### config.mk
export PLATFORM = ihp-sg13g2
export DESIGN_NAME = ov7670_capture_ctrl
export DESIGN_NICKNAME = d
export VERILOG_FILES = /design/src/rtl/ov_capture_pkg.sv /design/src/rtl/ov_rgb565_luma.sv /design/src/rtl/ov7670_capture_ctrl.sv
export SDC_FILE = /design/constraint.sdc
export NUM_CORES = 1
export LEC_CHECK = 0
export BUFFER_PORTS_ARGS = -buffer_cell sg13g2_buf_2
export CORE_UTILIZATION = 45
export DETAILED_ROUTE_END_ITERATION = 6
export PLACE_DENSITY_LB_ADDON = 0.05
export SYNTH_ARGS = -nofsm -noshare
export SYNTH_HDL_FRONTEND = slang
export SYNTH_SLANG_ARGS = --single-unit
### constraint.sdc
create_clock -name PCLK -period 2.45 [get_ports PCLK]
set_input_delay 0.245 -clock PCLK [delete_from_list [all_inputs] [get_ports PCLK]]
set_output_delay 0.245 -clock PCLK [all_outputs]
set_load 0.01 [all_outputs]
### src/rtl/ov_capture_pkg.sv
// Shared types and constants for the OV7670 capture controller: FSM states, RGB565 field
// positions, luma weights and the decimation legality check.
package ov_capture_pkg;

    typedef enum logic [1:0] {
        StIdle,
        StArm,
        StActive,
        StDone
    } state_e;

    localparam int unsigned RedMsb = 15;
    localparam int unsigned RedLsb = 11;
    localparam int unsigned GrnMsb = 10;
    localparam int unsigned GrnLsb = 5;
    localparam int unsigned BluMsb = 4;
    localparam int unsigned BluLsb = 0;

    localparam int unsigned LumaKr    = 2;
    localparam int unsigned LumaKg    = 5;
    localparam int unsigned LumaKb    = 1;
    localparam int unsigned LumaShift = 3;

    function automatic bit decim_ok(input int unsigned d);
        return (d == 1) || (d == 2) || (d == 4);
    endfunction

endpackage

### src/rtl/ov_rgb565_luma.sv
// Combinational RGB565 to 8-bit luma: Y = (2*R8 + 5*G8 + B8) >> 3 on an 11-bit sum.
module ov_rgb565_luma
    import ov_capture_pkg::*;
(
    input  logic [15:0] rgb,
    output logic [7:0]  y
);

    logic [10:0] r8, g8, b8, sum;

    always_comb begin
        // Channels widened to 8 bits by left shift, then zero-extended into the sum width.
        r8  = {3'b000, rgb[RedMsb:RedLsb], 3'b000};
        g8  = {3'b000, rgb[GrnMsb:GrnLsb], 2'b00};
        b8  = {3'b000, rgb[BluMsb:BluLsb], 3'b000};
        sum = 11'(LumaKr) * r8 + 11'(LumaKg) * g8 + 11'(LumaKb) * b8;
        y   = 8'(sum >> LumaShift);
    end

endmodule

### src/rtl/ov7670_capture_ctrl.sv
// OV7670 frame capture: RGB565 byte pairs to luma/binary frame-buffer writes with decimation.
// Define OV_CAPTURE_STATS_EN to add the LineCount and LastLinePix statistics outputs.
module ov7670_capture_ctrl
    import ov_capture_pkg::*;
#(
    parameter int unsigned H_ACTIVE = 640,
    parameter int unsigned V_ACTIVE = 480,
    parameter int unsigned DECIM    = 1,
    parameter int unsigned OUT_MODE = 1,
    parameter int unsigned ADDR_W   = 19
) (
    input  logic              PCLK,
    input  logic              Reset,
    input  logic              Enable,
    input  logic              VSYNC,
    input  logic              HREF,
    input  logic [7:0]        D,
    input  logic [7:0]        Threshold,
    output logic              WrEn,
    output logic [ADDR_W-1:0] WrAddr,
    output logic [7:0]        WrData,
    output logic              FrameStart,
    output logic              FrameDone,
    output logic              Busy,
    output logic              LineErr,
`ifdef OV_CAPTURE_STATS_EN
    output logic              FrameErr,
    output logic [10:0]       LineCount,
    output logic [11:0]       LastLinePix
`else
    output logic              FrameErr
`endif
);

    if (!decim_ok(DECIM)) begin : g_bad_decim
        $error("DECIM must be 1, 2 or 4");
    end

    localparam logic [11:0] HMax    = 12'(H_ACTIVE);
    localparam logic [10:0] VMax    = 11'(V_ACTIVE);
    localparam logic [11:0] ColMask = 12'(DECIM - 1);
    localparam logic [10:0] RowMask = 11'(DECIM - 1);

    state_e state_q, state_d;

    logic              vsync_q, href_q, phase_q;
    logic [7:0]        hi_q;
    logic [11:0]       col_q;
    logic [10:0]       row_q;
    logic [ADDR_W-1:0] addr_q;
    logic              wr_en_q, frame_start_q, frame_done_q, line_err_q, frame_err_q;
    logic [ADDR_W-1:0] wr_addr_q;
    logic [7:0]        wr_data_q;

    logic vsync_fall, vsync_rise, href_fall;
    logic start_frame, end_frame, capture, line_end, write_ok;
    logic [7:0] luma, pix_data;

    assign vsync_fall = vsync_q & ~VSYNC;
    assign vsync_rise = ~vsync_q & VSYNC;
    assign href_fall  = href_q & ~HREF;

    always_ff @(posedge PCLK) begin
        if (!Reset) begin
            state_q <= StIdle;
        end else begin
            state_q <= state_d;
        end
    end

    always_comb begin
        state_d = state_q;
        unique case (state_q)
            StIdle:   if (VSYNC) state_d = StArm;
            StArm:    if (vsync_fall && Enable) state_d = StActive;
            StActive: if (vsync_rise) state_d = StDone;
            StDone:   state_d = StArm;
            default:  state_d = StIdle;
        endcase
    end

    always_comb begin
        Busy        = (state_q == StActive);
        start_frame = (state_q == StArm) && vsync_fall && Enable;
        end_frame   = (state_q == StActive) && vsync_rise;
        capture     = Busy && HREF;
        line_end    = Busy && href_fall;
    end

    ov_rgb565_luma u_luma (
        .rgb ({hi_q, D}),
        .y   (luma)
    );

    assign pix_data = (OUT_MODE == 1) ? {7'd0, luma >= Threshold} : luma;
    assign write_ok = (col_q < HMax) && (row_q < VMax) &&
                      ((col_q & ColMask) == 12'd0) && ((row_q & RowMask) == 11'd0);

    always_ff @(posedge PCLK) begin
        if (!Reset) begin
            vsync_q       <= 1'b0;
            href_q        <= 1'b0;
            phase_q       <= 1'b0;
            hi_q          <= 8'd0;
            col_q         <= 12'd0;
            row_q         <= 11'd0;
            addr_q        <= '0;
            wr_en_q       <= 1'b0;
            wr_addr_q     <= '0;
            wr_data_q     <= 8'd0;
            frame_start_q <= 1'b0;
            frame_done_q  <= 1'b0;
            line_err_q    <= 1'b0;
            frame_err_q   <= 1'b0;
        end else begin
            vsync_q       <= VSYNC;
            href_q        <= HREF;
            frame_start_q <= start_frame;
            frame_done_q  <= end_frame;
            wr_en_q       <= 1'b0;
            if (start_frame) begin
                addr_q      <= '0;
                wr_addr_q   <= '0;
                row_q       <= 11'd0;
                col_q       <= 12'd0;
                phase_q     <= 1'b0;
                line_err_q  <= 1'b0;
                frame_err_q <= 1'b0;
            end
            if (end_frame && (row_q != VMax)) frame_err_q <= 1'b1;
            if (capture) begin
                if (!phase_q) begin
                    hi_q    <= D;
                    phase_q <= 1'b1;
                end else begin
                    phase_q <= 1'b0;
                    if (col_q != '1) col_q <= col_q + 12'd1;
                    if (col_q >= HMax) line_err_q <= 1'b1;
                    if (write_ok) begin
                        wr_en_q   <= 1'b1;
                        wr_addr_q <= addr_q;
                        wr_data_q <= pix_data;
                        // Saturate rather than wrap onto the start of the buffer.
                        if (addr_q != '1) addr_q <= addr_q + ADDR_W'(1);
                    end
                end
            end
            if (line_end) begin
                if (phase_q) line_err_q <= 1'b1;
                phase_q <= 1'b0;
                col_q   <= 12'd0;
                if (row_q != '1) row_q <= row_q + 11'd1;
            end
        end
    end

`ifdef OV_CAPTURE_STATS_EN
    always_ff @(posedge PCLK) begin
        if (!Reset) begin
            LineCount   <= 11'd0;
            LastLinePix <= 12'd0;
        end else begin
            if (end_frame) LineCount <= row_q;
            if (line_end) LastLinePix <= col_q;
        end
    end
`endif

    assign WrEn       = wr_en_q;
    assign WrAddr     = wr_addr_q;
    assign WrData     = wr_data_q;
    assign FrameStart = frame_start_q;
    assign FrameDone  = frame_done_q;
    assign LineErr    = line_err_q;
    assign FrameErr   = frame_err_q;

endmodule

### ihp-sg13g2_excerpts/config.mk
# Excerpt of ihp-sg13g2/config.mk
# The design's config.mk overrides what is set with ?=.
export DONT_USE_CELLS += \
sg13g2_lgcp_1 \
sg13g2_sighold \
sg13g2_slgcp_1 \
sg13g2_dfrbp_2
export MIN_ROUTING_LAYER    ?= Metal2
export MAX_ROUTING_LAYER    ?= Metal5
### ihp-sg13g2_excerpts/tech.lef
# Excerpt of ihp-sg13g2/lef/sg13g2_tech.lef
LAYER Metal2
  TYPE ROUTING ;
  DIRECTION VERTICAL ;
  PITCH 0.48 ;
  WIDTH 0.20 ;
END Metal2
LAYER Metal3
  TYPE ROUTING ;
  DIRECTION HORIZONTAL ;
  PITCH 0.42 ;
  WIDTH 0.20 ;
END Metal3
LAYER Metal4
  TYPE ROUTING ;
  DIRECTION VERTICAL ;
  PITCH 0.48 ;
  WIDTH 0.20 ;
END Metal4
LAYER Metal5
  TYPE ROUTING ;
  DIRECTION HORIZONTAL ;
  PITCH 0.42 ;
  WIDTH 0.20 ;
END Metal5
# Excerpt of ihp-sg13g2/lef/sg13g2_stdcell.lef
SITE CoreSite
  CLASS CORE ;
  SIZE 0.48 BY 3.78 ;
END CoreSite
### ihp-sg13g2_excerpts/setRC.tcl
# Excerpt of ihp-sg13g2/setRC.tcl
# kohm/um and pF/um, for estimates until the routed wires are extracted.
set_layer_rc -layer Metal2 -resistance 2.53519E-03 -capacitance 1.69121E-04
set_layer_rc -layer Metal3 -resistance 1.54329E-03 -capacitance 1.82832E-04
set_layer_rc -layer Metal4 -resistance 6.31424E-04 -capacitance 1.66454E-04
set_layer_rc -layer Metal5 -resistance 6.84051E-04 -capacitance 8.57431E-05
set_wire_rc -signal -resistance 2.07259E-03 -capacitance 1.73072E-04
set_wire_rc -clock -resistance 2.48603E-03 -capacitance 1.44812E-04
### ihp-sg13g2_excerpts/cells.lib
/* Excerpt of the cell library that the flow read, with its values unchanged. It holds, for a
   selection of cell families, the type with the most instances after synthesis of run 1. It also
   covers part of the worst setup path after synthesis of run 1. Some of that path's arcs have their
   delay table, with only the index points near the path's slews and loads. Where several tables fit
   an arc's edges, the slowest sets its delay; tables that set no delay on this path are left out.
   The other tables are samples, cut to their first index points. Other cells, attributes and tables
   are omitted. */
/* ihp-sg13g2/lib/sg13g2_stdcell_typ_1p20V_25C.lib */
library (sg13g2_stdcell_typ_1p20V_25C) {
  delay_model : table_lookup;
  capacitive_load_unit (1,pf);
  leakage_power_unit : "1pW";
  time_unit : "1ns";
  voltage_unit : "1V";
  nom_temperature : 25;
  nom_voltage : 1.2;
  operating_conditions (sg13g2_stdcell_typ_1p20V_25C) {
    process : 1;
    temperature : 25;
    voltage : 1.2;
  }
  lu_table_template (TIMING_DELAY_7x7ds1) {
    variable_1 : input_net_transition;
    variable_2 : total_output_net_capacitance;
  }
  power_lut_template (passive_POWER_7x1ds1) {
    variable_1 : input_transition_time;
  }
  cell (sg13g2_a221oi_1) {
    area : 14.5152;
    pin (Y) {
      direction : "output";
      function : "!((A1*A2)+(B1*B2)+C1)";
      timing () {
        related_pin : "B1";
        timing_sense : negative_unate;
        timing_type : combinational;
        when : "(A1 * !A2 * B2 * !C1)";
        cell_rise (TIMING_DELAY_7x7ds1) {
          index_1 ("0.0966, 0.174");
          index_2 ("0.001, 0.0234");
          values ( \
            "0.122105, 0.32595", \
            "0.141586, 0.351917" \
          );
        }
      }
    }
    pin (A1) {
      direction : "input";
      capacitance : 0.00296655;
    }
    pin (A2) {
      direction : "input";
      capacitance : 0.00300247;
    }
    pin (B1) {
      direction : "input";
      capacitance : 0.00292453;
    }
    pin (B2) {
      direction : "input";
      capacitance : 0.00302059;
    }
    pin (C1) {
      direction : "input";
      capacitance : 0.0028559;
    }
  }
  cell (sg13g2_buf_4) {
    area : 14.5152;
    pin (X) {
      direction : "output";
      function : "A";
      timing () {
        related_pin : "A";
        timing_sense : positive_unate;
        timing_type : combinational;
        cell_fall (TIMING_DELAY_7x7ds1) {
          index_1 ("0.0186, 0.0966");
          index_2 ("0.001, 0.0936, 0.156");
          values ( \
            "0.0624446, 0.126646, 0.162059", \
            "0.0998451, 0.165055, 0.200625" \
          );
        }
      }
    }
    pin (A) {
      direction : "input";
      capacitance : 0.00370215;
    }
  }
  cell (sg13g2_dfrbpq_1) {
    area : 48.9888;
    cell_leakage_power : 510.516;
    pin (Q) {
      direction : "output";
      function : "IQ";
    }
    pin (CLK) {
      direction : "input";
      capacitance : 0.00276968;
      internal_power () {
        rise_power (passive_POWER_7x1ds1) {
          index_1 ("0.0186, 0.0966, 0.174");
          values ( \
            "0.0110468, 0.0106605, 0.0106869" \
          );
        }
      }
    }
    pin (D) {
      direction : "input";
      capacitance : 0.00141962;
    }
    pin (RESET_B) {
      direction : "input";
      capacitance : 0.00508666;
    }
    ff (IQ,IQN) {
      clear : "RESET_B'";
      clocked_on : "CLK";
      next_state : "D";
    }
  }
  cell (sg13g2_inv_1) {
    area : 5.4432;
    cell_leakage_power : 63.0032;
    pin (Y) {
      direction : "output";
      function : "!(A)";
    }
    pin (A) {
      direction : "input";
      capacitance : 0.00286745;
    }
  }
  cell (sg13g2_mux2_1) {
    area : 18.144;
    pin (X) {
      direction : "output";
      function : "(!S*A0)+(S*A1)";
      timing () {
        related_pin : "S";
        timing_sense : negative_unate;
        timing_type : combinational;
        when : "(A0 * !A1)";
        cell_fall (TIMING_DELAY_7x7ds1) {
          index_1 ("0.0186, 0.0966");
          index_2 ("0.001, 0.0234, 0.039");
          values ( \
            "0.138607, 0.204684, 0.240811", \
            "0.171992, 0.237997, 0.274246" \
          );
        }
      }
    }
    pin (A0) {
      direction : "input";
      capacitance : 0.00278055;
    }
    pin (A1) {
      direction : "input";
      capacitance : 0.00288461;
    }
    pin (S) {
      direction : "input";
      capacitance : 0.00505031;
    }
  }
  cell (sg13g2_nand2_1) {
    area : 7.2576;
    cell_leakage_power : 81.2456;
    pin (Y) {
      direction : "output";
      function : "!(A*B)";
    }
    pin (A) {
      direction : "input";
      capacitance : 0.00288593;
    }
    pin (B) {
      direction : "input";
      capacitance : 0.00297812;
    }
  }
  cell (sg13g2_nand4_1) {
    area : 10.8864;
    pin (Y) {
      direction : "output";
      function : "!(A*B*C*D)";
      timing () {
        related_pin : "D";
        timing_sense : negative_unate;
        timing_type : combinational;
        cell_fall (TIMING_DELAY_7x7ds1) {
          index_1 ("0.0186, 0.0966, 0.174, 0.3294");
          index_2 ("0.001, 0.0234");
          values ( \
            "0.0829563, 0.26089", \
            "0.108794, 0.289985", \
            "0.1265, 0.313436", \
            "0.15249, 0.354015" \
          );
        }
      }
    }
    pin (A) {
      direction : "input";
      capacitance : 0.00287103;
    }
    pin (B) {
      direction : "input";
      capacitance : 0.00301034;
    }
    pin (C) {
      direction : "input";
      capacitance : 0.00302907;
    }
    pin (D) {
      direction : "input";
      capacitance : 0.00299934;
    }
  }
  cell (sg13g2_nor4_1) {
    area : 10.8864;
    pin (Y) {
      direction : "output";
      function : "!(A+B+C+D)";
      timing () {
        related_pin : "B";
        timing_sense : negative_unate;
        timing_type : combinational;
        cell_rise (TIMING_DELAY_7x7ds1) {
          index_1 ("0.0186, 0.0966");
          index_2 ("0.001, 0.0234, 0.039");
          values ( \
            "0.110973, 0.377816, 0.561058", \
            "0.136035, 0.404107, 0.587948" \
          );
        }
      }
    }
    pin (A) {
      direction : "input";
      capacitance : 0.00298675;
    }
    pin (B) {
      direction : "input";
      capacitance : 0.003003;
    }
    pin (C) {
      direction : "input";
      capacitance : 0.00297233;
    }
    pin (D) {
      direction : "input";
      capacitance : 0.00283259;
    }
  }
  cell (sg13g2_or2_1) {
    area : 9.072;
    pin (X) {
      direction : "output";
      function : "(A+B)";
      timing () {
        related_pin : "B";
        timing_sense : positive_unate;
        timing_type : combinational;
        cell_rise (TIMING_DELAY_7x7ds1) {
          index_1 ("0.174, 0.3294, 0.6408");
          index_2 ("0.001, 0.0234, 0.039");
          values ( \
            "0.107793, 0.174958, 0.218268", \
            "0.137422, 0.208057, 0.251153", \
            "0.17784, 0.256269, 0.299015" \
          );
        }
      }
    }
    pin (A) {
      direction : "input";
      capacitance : 0.00246875;
    }
    pin (B) {
      direction : "input";
      capacitance : 0.00229712;
    }
  }
}
After elaboration in Yosys (flattened, before gate mapping)
Cells that the tools add are included.
Operators by class
  equality and inequality tests: 10
  $lt $le $gt $ge: 4
  muxes and demuxes: 31
  shift-type cells: 0
  $mul: 1
  reductions and logical operators: 16
  add/sub/neg operators: 5
  div/mod/pow operators: 0
  bitwise logic cells: 8
Operator list (number)
  19-bit two-way mux: 9
  12-bit two-way mux: 4
  11-bit two-way mux: 3
  19-bit by 1-bit adder with 19-bit output, second input constant: 1
  19-bit != test, second input constant: 1
  12-bit by 1-bit adder with 12-bit output, second input constant: 1
  12-bit by 10-bit >= comparator with 1-bit output, second input constant: 1
  12-bit by 10-bit less-than comparator with 1-bit output, second input constant: 1
  12-bit != test, second input constant: 1
  11-bit by 1-bit adder with 11-bit output, second input constant: 1
  11-bit by 8-bit adder with 11-bit output: 1
  9-bit by 11-bit adder with 11-bit output: 1
  11-bit by 9-bit less-than comparator with 1-bit output, second input constant: 1
  1-bit two-way mux: 11
  11-bit != test, second input constant: 1
  11-bit by 9-bit != test with 1-bit output, second input constant: 1
  3-bit by 6-bit multiplier with 9-bit output, first input constant: 1
  3-bit AND reduction: 3
  8-bit >= comparator: 1
  1-bit logical AND: 8
  2-bit case mux with 4 select lines: 1
  2-bit two-way mux: 3
  1-bit inverter: 5
  2-bit equality test, second input constant: 2
  8 further kinds: 12
Storage, ports and cells
  memory bits (writable): 0
  latch bits: 0
  memory bits (read-only): 0
  register bits: 80
  word-level logic and storage cells: 90
  memories kept: 0
  output and inout port bits: 33

Depth between registers and ports, before layout
Gate-level depths: netlist of run 1.
  word-level depth: 10
  mapped depth: 14
  mapped depth without buffers: 11

Cells and area by module
A second synthesis of run 1 with hierarchy kept.
Unflattened totals
  cell total of the unflattened synthesis: 632
  area, all modules: 9325.4 um^2
Modules (own cells, without submodules)
  ov7670_capture_ctrl: cells an instance 504, times used 1, area an instance 7959.5 um^2
  ov_rgb565_luma: cells an instance 128, times used 1, area an instance 1366.0 um^2

Worst setup path before layout of run 1
No wires, ideal clock.
  path type: input -> register
  start: input port D[6]
  end: register wr_data_q[0], in the netlist WrData[0]
  stages on the path: 12
  buffers on the path: 1
  required time: 2329 ps
  arrival: 1959 ps
  slack: 369 ps
  library setup time: 121 ps
  cells stage by stage: buf_4 -> o21ai_1 -> a221oi_1 -> nor4_1 -> nand4_1 -> a221oi_1 -> or2_1 -> nand4_1 -> nand2_1 -> mux2_1 -> a221oi_1 -> nor2b_1
On the way
  cells in the longest elaborated chain, start to end: 4
Ends and longest elaborated chain
  from (decl): RTL line ov7670_capture_ctrl.sv:17  | input logic [7:0] D,
  3-bit by 6-bit multiplier with 9-bit output: RTL line ov_rgb565_luma.sv:16  | sum = 11'(LumaKr) * r8 + 11'(LumaKg) * g8 + 11'(LumaKb) * b8;
  9-bit by 11-bit adder with 11-bit output: RTL line ov_rgb565_luma.sv:16
  11-bit by 8-bit adder with 11-bit output: RTL line ov_rgb565_luma.sv:16
  8-bit >= comparator: RTL line ov7670_capture_ctrl.sv:95  | assign pix_data = (OUT_MODE == 1) ? {7'd0, luma >= Threshold} : luma;
  to (signal assigned): RTL line ov7670_capture_ctrl.sv:142  | wr_data_q <= pix_data;
  to (decl): RTL line ov7670_capture_ctrl.sv:53  | logic [7:0] wr_data_q;
No other way between the ends.
A chain may end at the register's enable or synchronous reset.

Worst setup path after layout of run 1
  start: register hi_q[0]
  end: register wr_data_q[0], in the netlist WrData[0]
On the way
  cells in the longest elaborated chain, start to end: 4
Ends and longest elaborated chain
  from (decl): RTL line ov7670_capture_ctrl.sv:47  | logic [7:0] hi_q;
  from (signal assigned): RTL line ov7670_capture_ctrl.sv:104  | hi_q <= 8'd0;
  from (signal assigned): RTL line ov7670_capture_ctrl.sv:133  | hi_q <= D;
  3-bit by 6-bit multiplier with 9-bit output: RTL line ov_rgb565_luma.sv:16
  9-bit by 11-bit adder with 11-bit output: RTL line ov_rgb565_luma.sv:16
  11-bit by 8-bit adder with 11-bit output: RTL line ov_rgb565_luma.sv:16
  8-bit >= comparator: RTL line ov7670_capture_ctrl.sv:95
No other way between the ends.

The excerpt's cells in the synthesized netlist of run 1
Cells by type
  dfrbpq_1: number 80, total area 3919.1 um^2
  nand2_1: number 52, total area 377.4 um^2
  inv_1: number 49, total area 266.7 um^2
  nand4_1: number 15, total area 163.3 um^2
  a221oi_1: number 13, total area 188.7 um^2
  or2_1: number 9, total area 81.6 um^2
  nor4_1: number 8, total area 87.1 um^2
  mux2_1: number 7, total area 127.0 um^2
  buf_4: number 2, total area 29.0 um^2
  types not in the excerpt (27): number 378, total area 3691.3 um^2
  total: number 613, total area 8931.3 um^2

Slew, load and delay along the worst setup path after synthesis of run 1
No wires, ideal clock.
Launch
  path type: input -> register
  input arrival: 0.2450 ns
Arcs
  buf_4: timing arc A to X, edges fall to fall, input transition 0.0000 ns, fanout 9, load capacitance 0.0270 pF, cell delay 0.0714 ns, output arrival 0.3164 ns
  o21ai_1: timing arc A1 to Y, edges fall to rise, input transition 0.0347 ns, fanout 4, load capacitance 0.0118 pF, cell delay 0.1486 ns, output arrival 0.4650 ns
  a221oi_1: timing arc A2 to Y, edges rise to fall, input transition 0.1513 ns, fanout 1, load capacitance 0.0030 pF, cell delay 0.1151 ns, output arrival 0.5801 ns
  nor4_1: timing arc B to Y, edges fall to rise, input transition 0.0880 ns, fanout 1, load capacitance 0.0031 pF, cell delay 0.1587 ns, output arrival 0.7388 ns
  nand4_1: timing arc D to Y, edges rise to fall, input transition 0.1198 ns, fanout 3, load capacitance 0.0108 pF, cell delay 0.1944 ns, output arrival 0.9332 ns
  a221oi_1: timing arc B1 to Y, edges fall to rise, input transition 0.1566 ns, fanout 4, load capacitance 0.0140 pF, cell delay 0.2588 ns, output arrival 1.1919 ns
  or2_1: timing arc B to X, edges rise to rise, input transition 0.2435 ns, fanout 2, load capacitance 0.0058 pF, cell delay 0.1358 ns, output arrival 1.3277 ns
  nand4_1: timing arc D to Y, edges rise to fall, input transition 0.0418 ns, fanout 3, load capacitance 0.0083 pF, cell delay 0.1490 ns, output arrival 1.4768 ns
  nand2_1: timing arc B to Y, edges fall to rise, input transition 0.1382 ns, fanout 1, load capacitance 0.0051 pF, cell delay 0.0765 ns, output arrival 1.5533 ns
  mux2_1: timing arc S to X, edges rise to fall, input transition 0.0565 ns, fanout 1, load capacitance 0.0030 pF, cell delay 0.1606 ns, output arrival 1.7139 ns
  a221oi_1: timing arc A2 to Y, edges fall to rise, input transition 0.0354 ns, fanout 1, load capacitance 0.0023 pF, cell delay 0.1367 ns, output arrival 1.8506 ns
  nor2b_1: timing arc B_N to Y, edges rise to rise, input transition 0.0996 ns, fanout 1, load capacitance 0.0014 pF, cell delay 0.1087 ns, output arrival 1.9593 ns
End of the path
  arrival: 1.9593 ns
  required time: 2.3288 ns
  slack: 0.3695 ns

==> impl_metrics.tcl, run 1 <==
set metrics [dict create \
    min_period_ns 2.19 \
    setup_violations 0 \
    register_to_register_setup_slack_ns 0.26 \
    post_drt_via_cell_ratio 5.86 \
    synth.ff_latch_count 80 \
    timing.hold.ws_ns 0.136 \
    layoutNonFillerInstCount 748 \
    drt_pass1_iterations 4 \
    first_iter_violations 224 \
    drc 0 \
    worst_r2r_startpoint "hi_q[0]" \
    timing.critical_path.fanout_max 7 \
    drtAntennaViolNets 0 \
    mappedNetlistArea_mm2 0.00893 \
    worst_setup_path_endpoint "WrData[0]" \
    cts.sink_count 80 \
    tritoncts "done" \
    fanout_violations 1 \
    synthToLayoutAreaGrowth_pct 17.9 \
    power_density_mw_per_mm2 315 \
    cp_max_stage_cell "sg13g2_dfrbpq_1" \
    dieHeight_um 176 \
    r2r-end "WrData[0]" \
    end_kind "flop" \
    report.final.hold_viol_count 0 \
    post_synth_num_cell_types 36 \
    min-delay-path-class "input pin to flop" \
    setup_repair_after_global_routing_missed_its_margin "no" \
    synthFlopType "sg13g2_dfrbpq_1" \
    cts-hold-fix-buffers 0 \
    routed-wl-metal4_um 314 \
    grt.total_usage 0.0727 \
    floorplan.core_area_mm2 0.0191 \
    crit_path_required_time_ns 2.62 \
    num_vias 4381 \
    timing.max_cap.violations 0 \
    dieArea_mm2 0.0309 \
    placement.io_buffers 46 \
    cp_slowest_stage_delay_ns 0.23 \
    cts_max_path_buffers 2 \
    syn-instance-count 613 \
    highest_layer "Metal4" \
    crit_type "flop to flop" \
    top_library_cells_by_usage_in_the_layout_fill_and_taps_aside "sg13g2_dfrbpq_1, sg13g2_tiehi, sg13g2_nand2_1, sg13g2_inv_1, sg13g2_buf_2" \
    totalNegativeSetupSlack_ns 0 \
    crit_path_start "hi_q[0]" \
    place_area_mm2 0.00978 \
    p_leak_uw 0.579 \
    clk_pin_slew_worst_paths_ns 0.03 \
    floorplan.initialDensity 0.468 \
    floorplan.tapcells 0 \
    critical-path-top-cell-by-count "sg13g2_nor4_1" \
    yosysWarnings 1 \
    slew_headroom 0.870 \
    fin_worst_skew_ns 0.00605 \
    clk_latency_ns 0.29 \
    cts.root.buffer_cell "sg13g2_buf_8" \
    synth-seq-area-share 0.439 \
    failed_checks "max-fanout violations" \
    worst_r2r_path_depth 14 \
    final_nets 771 \
    wirelength_metal2_um 9090 \
    global_route_wire_length_before_repair_um 26500 \
    timing.critical_path.arrival_ns 2.36 \
    diodes 0 \
    crit_chain "buf_1 -> nor2b_1 -> and4_1 -> nor4_1 -> nand4_1 -> buf_2 -> a221oi_1 -> buf_1 -> nor4_1 -> nor4_2 -> and4_1 -> nor4_1 -> a221oi_1 -> nor2b_1" \
    final_cell_area_mm2 0.0105 \
    antenna_found_initial 0 \
    post_synth_xor_area_fraction 0.0309 \
    post_drt_wl_per_cell_um 21.4 \
    detailed_route_wire_length_um 16000 \
    grt_remaining_overflow 0 \
    finalWeightedCongestion 0.477 \
    metal3_wirelength_um 6610 \
    rows 36 \
    post-route-util 0.552 \
    synthMuxAreaShare 0.0142 \
    place.detailed.instances 730 \
    die_width_um 176 \
    combinational_family_with_the_most_area_after_synthesis "simple AND/OR/NAND/NOR gates" \
    grt_pass1_vias 4404 \
    final_layout_size_suffix_gt1_frac 0.103 \
    pin_count_of_the_biggest_net_entering_global_routing 17 \
    tightestPinTransition_ns 0.325 \
    cp-start-kind "flop" \
    cts_repair_resize_count 0 \
    finalMaxSlewViolations 0 \
    ports_placed_on_the_boundary 54 \
    place.detailed.hpwl_um 12600 \
    outcome "finished, violations left" \
    synth_compound_area_frac 0.166 \
    synth_simple_gate_area_share 0.268 \
    cts_htree_levels 4 \
    synth.avg_cell_area_um2 14.6 \
    fmax_ghz 0.456 \
    final_min_period_over_clock_period 0.895 \
    tritoncts.num_buffers 17 \
    ir_drop_worst_case_vdd_v 0.0210 \
]
[report_power, final]
group / internal (µW) / switching (µW)
Combinational: 56.3 / 101
Clock: 975 / 408
Sequential: 1770 / 1.80
Total: 2800 / 511
[synthesized netlist by cell type (all sizes together), types with 7 or more instances]
master | instances | share of area
xnor2 | 16 | 0.026
nor3 | 20 | 0.022
nor2b | 12 | 0.012
or2 | 9 | 0.0091
and3 | 11 | 0.016
o21ai | 46 | 0.047
nand4 | 15 | 0.018
nand2b | 14 | 0.014
dfrbpq | 80 | 0.44
a21oi | 48 | 0.051
inv | 49 | 0.030
and2 | 27 | 0.028
a221oi | 13 | 0.021
nor2 | 48 | 0.040
a22oi | 27 | 0.033
and4 | 7 | 0.011
buf | 50 | 0.051
nor4 | 9 | 0.012
nand3 | 28 | 0.028
nand2 | 52 | 0.042
mux2 | 7 | 0.014
a21o | 10 | 0.014
[cells by family (layout without fill, tap and decap cells)]
logic type / count (synthesis) / after routing
DFF: 80 / 80
xor gates and xnor gates: 19 / 19
other: 2 / 87
and+or+nand+nor: 262 / 262
muxes: 7 / 7
AOI/OAI and AO/OA: 144 / 144
buffers and inverters: 99 / 149
[per-stage QoR]
stage / total power, µW / setup WS, ns
after floorplan: 1910 / 0.369
after global placement: 1940 / 0.169
after detailed placement: 1940 / 0.0700
final: 3320 / 0.257
after CTS: 3340 / 0.209
after global routing: 3410 / 0.0217
[metal layers]
layer	track usage	vias to the layer above
Metal4	0	0
Metal1	-	2359
Metal5	0	-
Metal2	0.192	1943
Metal3	0.108	79
[worst min path at each step]
stage	startpoint	to	cells past startpoint	slack, ns
CTS	VSYNC	vsync_q	2	0.12
detailed placement	WrAddr[0]	WrAddr[0]	2	0.28
global placement	col_q[6]	col_q[6]	2	0.28
floorplan	col_q[6]	col_q[6]	2	0.26
global route	VSYNC	vsync_q	2	0.13
finish	VSYNC	vsync_q	2	0.14
[critical path: cells and delay by family, from the launching register on]
kind            cells  cell delay (ns)
buf+inv             3             0.41
compound gates      2             0.32
flops               1             0.23
simple gates        9             1.11
[area by class of cell]
cell class	count	area, µm²
Fill cell	1085	8540
Multi-Input combinational cell	432	4280
Sequential cell	80	3920
Clock buffer	17	749
Timing Repair Buffer	83	689
Tie cell	87	631
Inverter	49	267
[sequential cells by signal, indices dropped and copies added (netlist names)]
signal and flops:
href_q 1, FrameStart 1, addr_q 19, WrEn 1, WrData 1, WrAddr 19, LineErr 1, FrameDone 1
col_q 12, FrameErr 1, phase_q 1, vsync_q 1, hi_q 8, state_q 2, row_q 11
[timing repair]
action                                  in CTS  in global routing
endpoints found under the setup margin       0                  1
setup buffers                                0                  1
endpoints found under the hold margin        0                  0
Power figures use the tool's default switching activity.
==> run 2: changes to the inputs <==
--- a/config.mk
+++ b/config.mk
@@ -5,9 +5,11 @@
 export SDC_FILE = /design/constraint.sdc
 export NUM_CORES = 1
 export LEC_CHECK = 0
+export ABC_AREA = 1
 export BUFFER_PORTS_ARGS = -buffer_cell sg13g2_buf_2
 export CORE_UTILIZATION = 45
 export DETAILED_ROUTE_END_ITERATION = 6
+export MAX_ROUTING_LAYER = Metal4
 export PLACE_DENSITY_LB_ADDON = 0.05
 export SYNTH_ARGS = -nofsm -noshare
 export SYNTH_HDL_FRONTEND = slang
==> impl_metrics.tcl, run 2 <==
set metrics [dict create \
    synthToLayoutAreaGrowth_pct 16.5 \
    first_iter_violations 161 \
    final_layout_size_suffix_gt1_frac 0.121 \
    dieArea_mm2 0.0291 \
    final_cell_area_mm2 0.00964 \
    cp-start-kind "flop" \
    cts.sink_count 80 \
    grt_pass1_vias 4105 \
    postCtsSetupBuffers 0 \
    grt.total_usage 0.0977 \
    place.detailed.instances 717 \
    top_library_cells_by_usage_in_the_layout_fill_and_taps_aside "sg13g2_nand2_1, sg13g2_inv_1, sg13g2_dfrbpq_1, sg13g2_tiehi, sg13g2_o21ai_1" \
    power_density_mw_per_mm2 284 \
    syn-instance-count 590 \
    dieHeight_um 171 \
    failed_checks "max-fanout violations" \
    rows 35 \
    fanout_violations 1 \
    place_area_mm2 0.00924 \
    grt_remaining_overflow 0 \
    timing.max_cap.violations 0 \
    finalWeightedCongestion 0.590 \
    synthFlopType "sg13g2_dfrbpq_1" \
    grt-busiest-layer "Metal2" \
    tritoncts.num_buffers 17 \
    diodes 0 \
    outcome "finished, violations left" \
    cts.root.buffer_cell "sg13g2_buf_4" \
    clk_latency_ns 0.33 \
    clk_pin_slew_worst_paths_ns 0.03 \
    timing.critical_path.fanout_max 8 \
    yosysWarnings 1 \
    place.detailed.hpwl_um 11600 \
    cts-hold-fix-buffers 0 \
    fmax_ghz 0.467 \
    ports_placed_on_the_boundary 54 \
    n_fill_cell 1081 \
    grtUsagemetal4 0 \
    crit_type "flop to flop" \
    fin_worst_skew_ns 0.00764 \
    cts_repair_resize_count 0 \
    setup_violations 0 \
    min-delay-path-class "input pin to flop" \
    min_period_ns 2.14 \
    cts_max_path_buffers 2 \
    totalNegativeSetupSlack_ns 0 \
    post_synth_most_frequent_cells "sg13g2_nand2_1, sg13g2_inv_1, sg13g2_dfrbpq_1" \
    synth_largest_area_cell "sg13g2_dfrbpq_1" \
    drtAntennaViolNets 0 \
    synth.ff_latch_count 80 \
    antenna_found_initial 0 \
    die_width_um 171 \
    netlist_top_cells_area "sg13g2_dfrbpq_1, sg13g2_nand2_1, sg13g2_inv_1" \
    drc 0 \
    floorplan.initialDensity 0.464 \
    setup_repair_after_global_routing_missed_its_margin "no" \
    floorplan.tapcells 0 \
    post_synth_num_cell_types 31 \
    tritoncts "done" \
    p_leak_uw 0.536 \
    floorplan.core_area_mm2 0.0178 \
    end_kind "flop" \
    grt_metal2_usage 0.172 \
    finalMaxSlewViolations 0 \
    slew_headroom 0.839 \
    report.final.hold_viol_count 0 \
    post_drt_via_cell_ratio 5.37 \
    cts_htree_levels 4 \
    tightestPinTransition_ns 0.402 \
    globalRoutemetal3Util 0.116 \
    synth-seq-area-share 0.474 \
    timing.critical_path.arrival_ns 2.33 \
    mappedNetlistArea_mm2 0.00827 \
    ir_drop_worst_case_vdd_v 0.00381 \
    synthMostInstantiatedCell "sg13g2_nand2_1" \
    placement.io_buffers 46 \
    final_nets 757 \
    synth.avg_cell_area_um2 14.0 \
    crit_path_required_time_ns 2.64 \
    yosysTopAreaCellShare 0.474 \
    pin_count_of_the_biggest_net_entering_global_routing 17 \
    post_drt_wl_per_cell_um 19.7 \
    num_vias 3939 \
    drt_pass1_iterations 4 \
    layoutNonFillerInstCount 734 \
    detailed_route_wire_length_um 14500 \
    layout_commonest_cell "sg13g2_nand2_1" \
    global_route_wire_length_before_repair_um 23900 \
    final_min_period_over_clock_period 0.874 \
]
[run 2: kinds of logic after synthesis]
logic type	after synthesis	share of synthesized area
AND/OR/NAND/NOR	253	0.256
AO/OA/AOI/OAI	119	0.144
buffers and inverters	113	0.0845
flip-flops	80	0.474
XOR/XNOR	23	0.0404
other	2	0.00175
[run 2: routing by layer]
layer,part of all wire,wire (µm),vias to the layer above
Metal3,0.45,6460,34
Metal1,-,-,2196
Metal2,0.55,7900,1709
Metal5,0,0,-
Metal4,0.0085,123,0
[run 2: through the flow]
stage	power (µW)	worst slack, ns	utilization	hold slack (ns)
final	2730	0.309	0.540	0.0797
after global placement	1920	0.319	0.518	0.278
after CTS	2750	0.256	0.540	0.0618
after floorplan	1890	0.834	-	0.260
after detailed placement	1920	0.305	0.518	0.281
after global routing	2830	0.00985	0.540	0.0498
[run 2: final cells by class]
| type | count | area [µm²] | area share |
|---|---|---|---|
| sequential | 80 | 3920 | 0.407 |
| multi-input combinational | 395 | 3640 | 0.378 |
| tie | 87 | 631 | 0.0655 |
| timing repair buffer | 67 | 570 | 0.0591 |
| inverter | 88 | 484 | 0.0503 |
| clock buffer | 17 | 392 | 0.0407 |
[run 2: path summary, 6_finish.rpt]
kind,slack [ns],end,from,cells after the start
worst max-delay path,0.31,addr_q[4],state_q[1],11
worst min-delay path,0.08,href_q,HREF,3
worst max register to register,0.31,addr_q[4],state_q[1],11
worst min register to register,0.29,WrAddr[10],WrAddr[10],2
[run 2: power breakdown]
group          switching [µW]  internal, µW
Combinational            86.4          43.7
Sequential               1.65          1770
Clock                     339           492
Total                     427          2310
[run 2: worst max-delay path: stages (launching register included)]
cell and delay, ns:
sg13g2_dfrbpq_1 0.19, sg13g2_inv_1 0.04, sg13g2_nor2_1 0.15, sg13g2_inv_1 0.12, sg13g2_nor2_1 0.07, sg13g2_inv_1 0.07
sg13g2_nor2_2 0.14, sg13g2_nand4_1 0.33, sg13g2_nor2_1 0.33, sg13g2_inv_1 0.23, sg13g2_buf_1 0.19, sg13g2_a221oi_1 0.14
==> run 3: changes to the inputs <==
--- a/config.mk
+++ b/config.mk
@@ -6,9 +6,9 @@
 export NUM_CORES = 1
 export LEC_CHECK = 0
 export ABC_AREA = 1
-export BUFFER_PORTS_ARGS = -buffer_cell sg13g2_buf_2
 export CORE_UTILIZATION = 45
 export DETAILED_ROUTE_END_ITERATION = 6
+export DONT_BUFFER_PORTS = 1
 export MAX_ROUTING_LAYER = Metal4
 export PLACE_DENSITY_LB_ADDON = 0.05
 export SYNTH_ARGS = -nofsm -noshare
==> impl_metrics.tcl, run 3 (synthesis gave the netlist of run 2 again) <==
set metrics [dict create \
    rows 35 \
    cp.buffers_inverters 2 \
    worst_setup_path_endpoint "addr_q[16]" \
    post_drt_via_cell_ratio 5.57 \
    cts.sink_count 80 \
    register_to_register_setup_slack_ns 0.44 \
    ir_drop_worst_case_vdd_v 0.00282 \
    final_nets 720 \
    crit_path_required_time_ns 2.63 \
    num_vias 3885 \
    cp_max_stage_cell "sg13g2_dfrbpq_1" \
    post_drt_wl_per_cell_um 20.3 \
    final_layout_size_suffix_gt1_frac 0.0617 \
    final_min_period_over_clock_period 0.819 \
    ports_placed_on_the_boundary 54 \
    tritoncts "done" \
    critical_path_depth 16 \
    clk_latency_ns 0.33 \
    drtAntennaViolNets 0 \
    timing.critical_path.arrival_ns 2.19 \
    floorplan.core_area_mm2 0.0178 \
    die_width_um 171 \
    drc 0 \
    floorplan.initialDensity 0.464 \
    grt_pass1_vias 3918 \
    top_library_cells_by_usage_in_the_layout_fill_and_taps_aside "sg13g2_nand2_1, sg13g2_inv_1, sg13g2_dfrbpq_1, sg13g2_tiehi, sg13g2_o21ai_1" \
    r2r-end "addr_q[16]" \
    dieArea_mm2 0.0291 \
    placement.io_buffers 0 \
    setup_repair_after_global_routing_missed_its_margin "no" \
    multi_input_comb_area_mm2 0.00364 \
    cts-hold-fix-buffers 1 \
    pwr-share-seq 0.651 \
    outcome "finished, violations left" \
    min-delay-path-class "input pin to flop" \
    worst_r2r_startpoint "addr_q[1]" \
    critical-path-top-cell-by-count "sg13g2_nor2_2" \
    totalNegativeSetupSlack_ns 0 \
    fanout_violations 1 \
    fin_worst_skew_ns 0.00923 \
    n_fill_cell 1067 \
    post-route-util 0.525 \
    antenna_found_initial 0 \
    synthToLayoutAreaGrowth_pct 13.2 \
    min_period_ns 2.01 \
    worst_setup_timing_slack_at_the_placement_stage_ns 0.482 \
    postCtsSetupBuffers 0 \
    drt_pass1_iterations 4 \
    routed-wl-metal4_um 168 \
    end_kind "flop" \
    p_leak_uw 0.558 \
    slew_headroom 0.883 \
    report.final.hold_viol_count 0 \
    detailed_route_wire_length_um 14100 \
    p_int_uw 2300 \
    crit_family "simple AND/OR/NAND/NOR gates" \
    netSwitchingFraction 0.154 \
    setup_violations 0 \
    tritoncts.num_buffers 17 \
    wirelength_metal2_um 7460 \
    timing.max_cap.violations 0 \
    crit_type "flop to flop" \
    cp_slowest_stage_delay_ns 0.22 \
    cts_htree_levels 4 \
    timing.hold.ws_ns 0.00930 \
    global_route_wire_length_before_repair_um 23000 \
    crit_chain "nand2_2 -> nor2_2 -> nand2_2 -> nor2_2 -> nand2_1 -> inv_2 -> nand4_1 -> nor2_2 -> inv_1 -> nor3_2 -> nand3_1 -> nor3_2 -> nand2b_2 -> nand2_1 -> nor3_1 -> a221oi_1" \
    cts.root.buffer_cell "sg13g2_buf_4" \
    first_iter_violations 169 \
    worst_r2r_path_depth 16 \
    grt.total_usage 0.0940 \
    finalWeightedCongestion 0.601 \
    diodes 0 \
    crit_path_start "addr_q[1]" \
    cp-start-kind "flop" \
    pin_count_of_the_biggest_net_entering_global_routing 17 \
    grt_remaining_overflow 0 \
    layout_commonest_cell "sg13g2_nand2_1" \
    power_density_mw_per_mm2 291 \
    failed_checks "max-fanout violations" \
    clk_pin_slew_worst_paths_ns 0.03 \
    final-seq-area_mm2 0.00392 \
    power.switching_uw 418 \
    cts_repair_resize_count 0 \
    dieHeight_um 171 \
    share_clk_of_total_power 0.305 \
    finalMaxSlewViolations 0 \
    totalPowerFinal_uw 2720 \
    power_frac_comb 0.044 \
    cts_max_path_buffers 2 \
    fmax_ghz 0.498 \
    floorplan.tapcells 0 \
    tightestPinTransition_ns 0.293 \
    setup_ws_ns 0.443 \
    timing.critical_path.fanout_max 6 \
    metal3_wirelength_um 6500 \
    place.detailed.hpwl_um 11100 \
]
## run 3: power groups by stage
stage | combinational, µW | sequential (µW) | clock [µW]
floorplan | 96.0 | 1790 | 0
global placement | 107 | 1790 | 0
detailed placement | 109 | 1790 | 0
CTS | 111 | 1770 | 853
global route | 140 | 1770 | 905
finish | 120 | 1770 | 830
## run 3: cell type report
cell class,count,share of cell area
Timing Repair Buffer,30,0.0320
Sequential cell,80,0.418
Tie cell,87,0.0674
Clock buffer,17,0.0418
Inverter,88,0.0517
Multi-Input combinational cell,395,0.389
## run 3: routing by layer
layer / GRT usage / share of wire / up-vias
Metal3: 0.113 / 0.46 / 42
Metal4: 0.000627 / 0.012 / 0
Metal2: 0.163 / 0.53 / 1714
Metal1: - / - / 2129
Metal5: - / 0 / -
## run 3: worst reg2reg max path: stages, from the launching register on
cell	delay (ns)
sg13g2_dfrbpq_1	0.22
sg13g2_nand2_2	0.08
sg13g2_nor2_2	0.08
sg13g2_nand2_2	0.08
sg13g2_nor2_2	0.08
sg13g2_nand2_1	0.08
sg13g2_inv_2	0.06
sg13g2_nand4_1	0.19
sg13g2_nor2_2	0.12
sg13g2_inv_1	0.07
sg13g2_nor3_2	0.09
sg13g2_nand3_1	0.20
sg13g2_nor3_2	0.14
sg13g2_nand2b_2	0.12
sg13g2_nand2_1	0.12
sg13g2_nor3_1	0.06
sg13g2_a221oi_1	0.09
## run 3: through the flow
step           cells  cell area (µm²)
2_1_floorplan    675             8890
3_3_place_gp     671             8830
3_5_place_dp     671             8830
4_1_cts          689             9240
5_1_grt          697             9370
6_report         697             9370
## run 3: worst min-delay path by stage
stage	start	endpoint	slack, ns	cells past startpoint
finish	Reset	WrAddr[18]	0.009	2
global route	Reset	hi_q[7]	0.005	2
CTS	VSYNC	vsync_q	0.002	2
detailed placement	vsync_q	FrameDone	0.28	1
global placement	vsync_q	FrameDone	0.28	1
floorplan	vsync_q	FrameDone	0.26	1
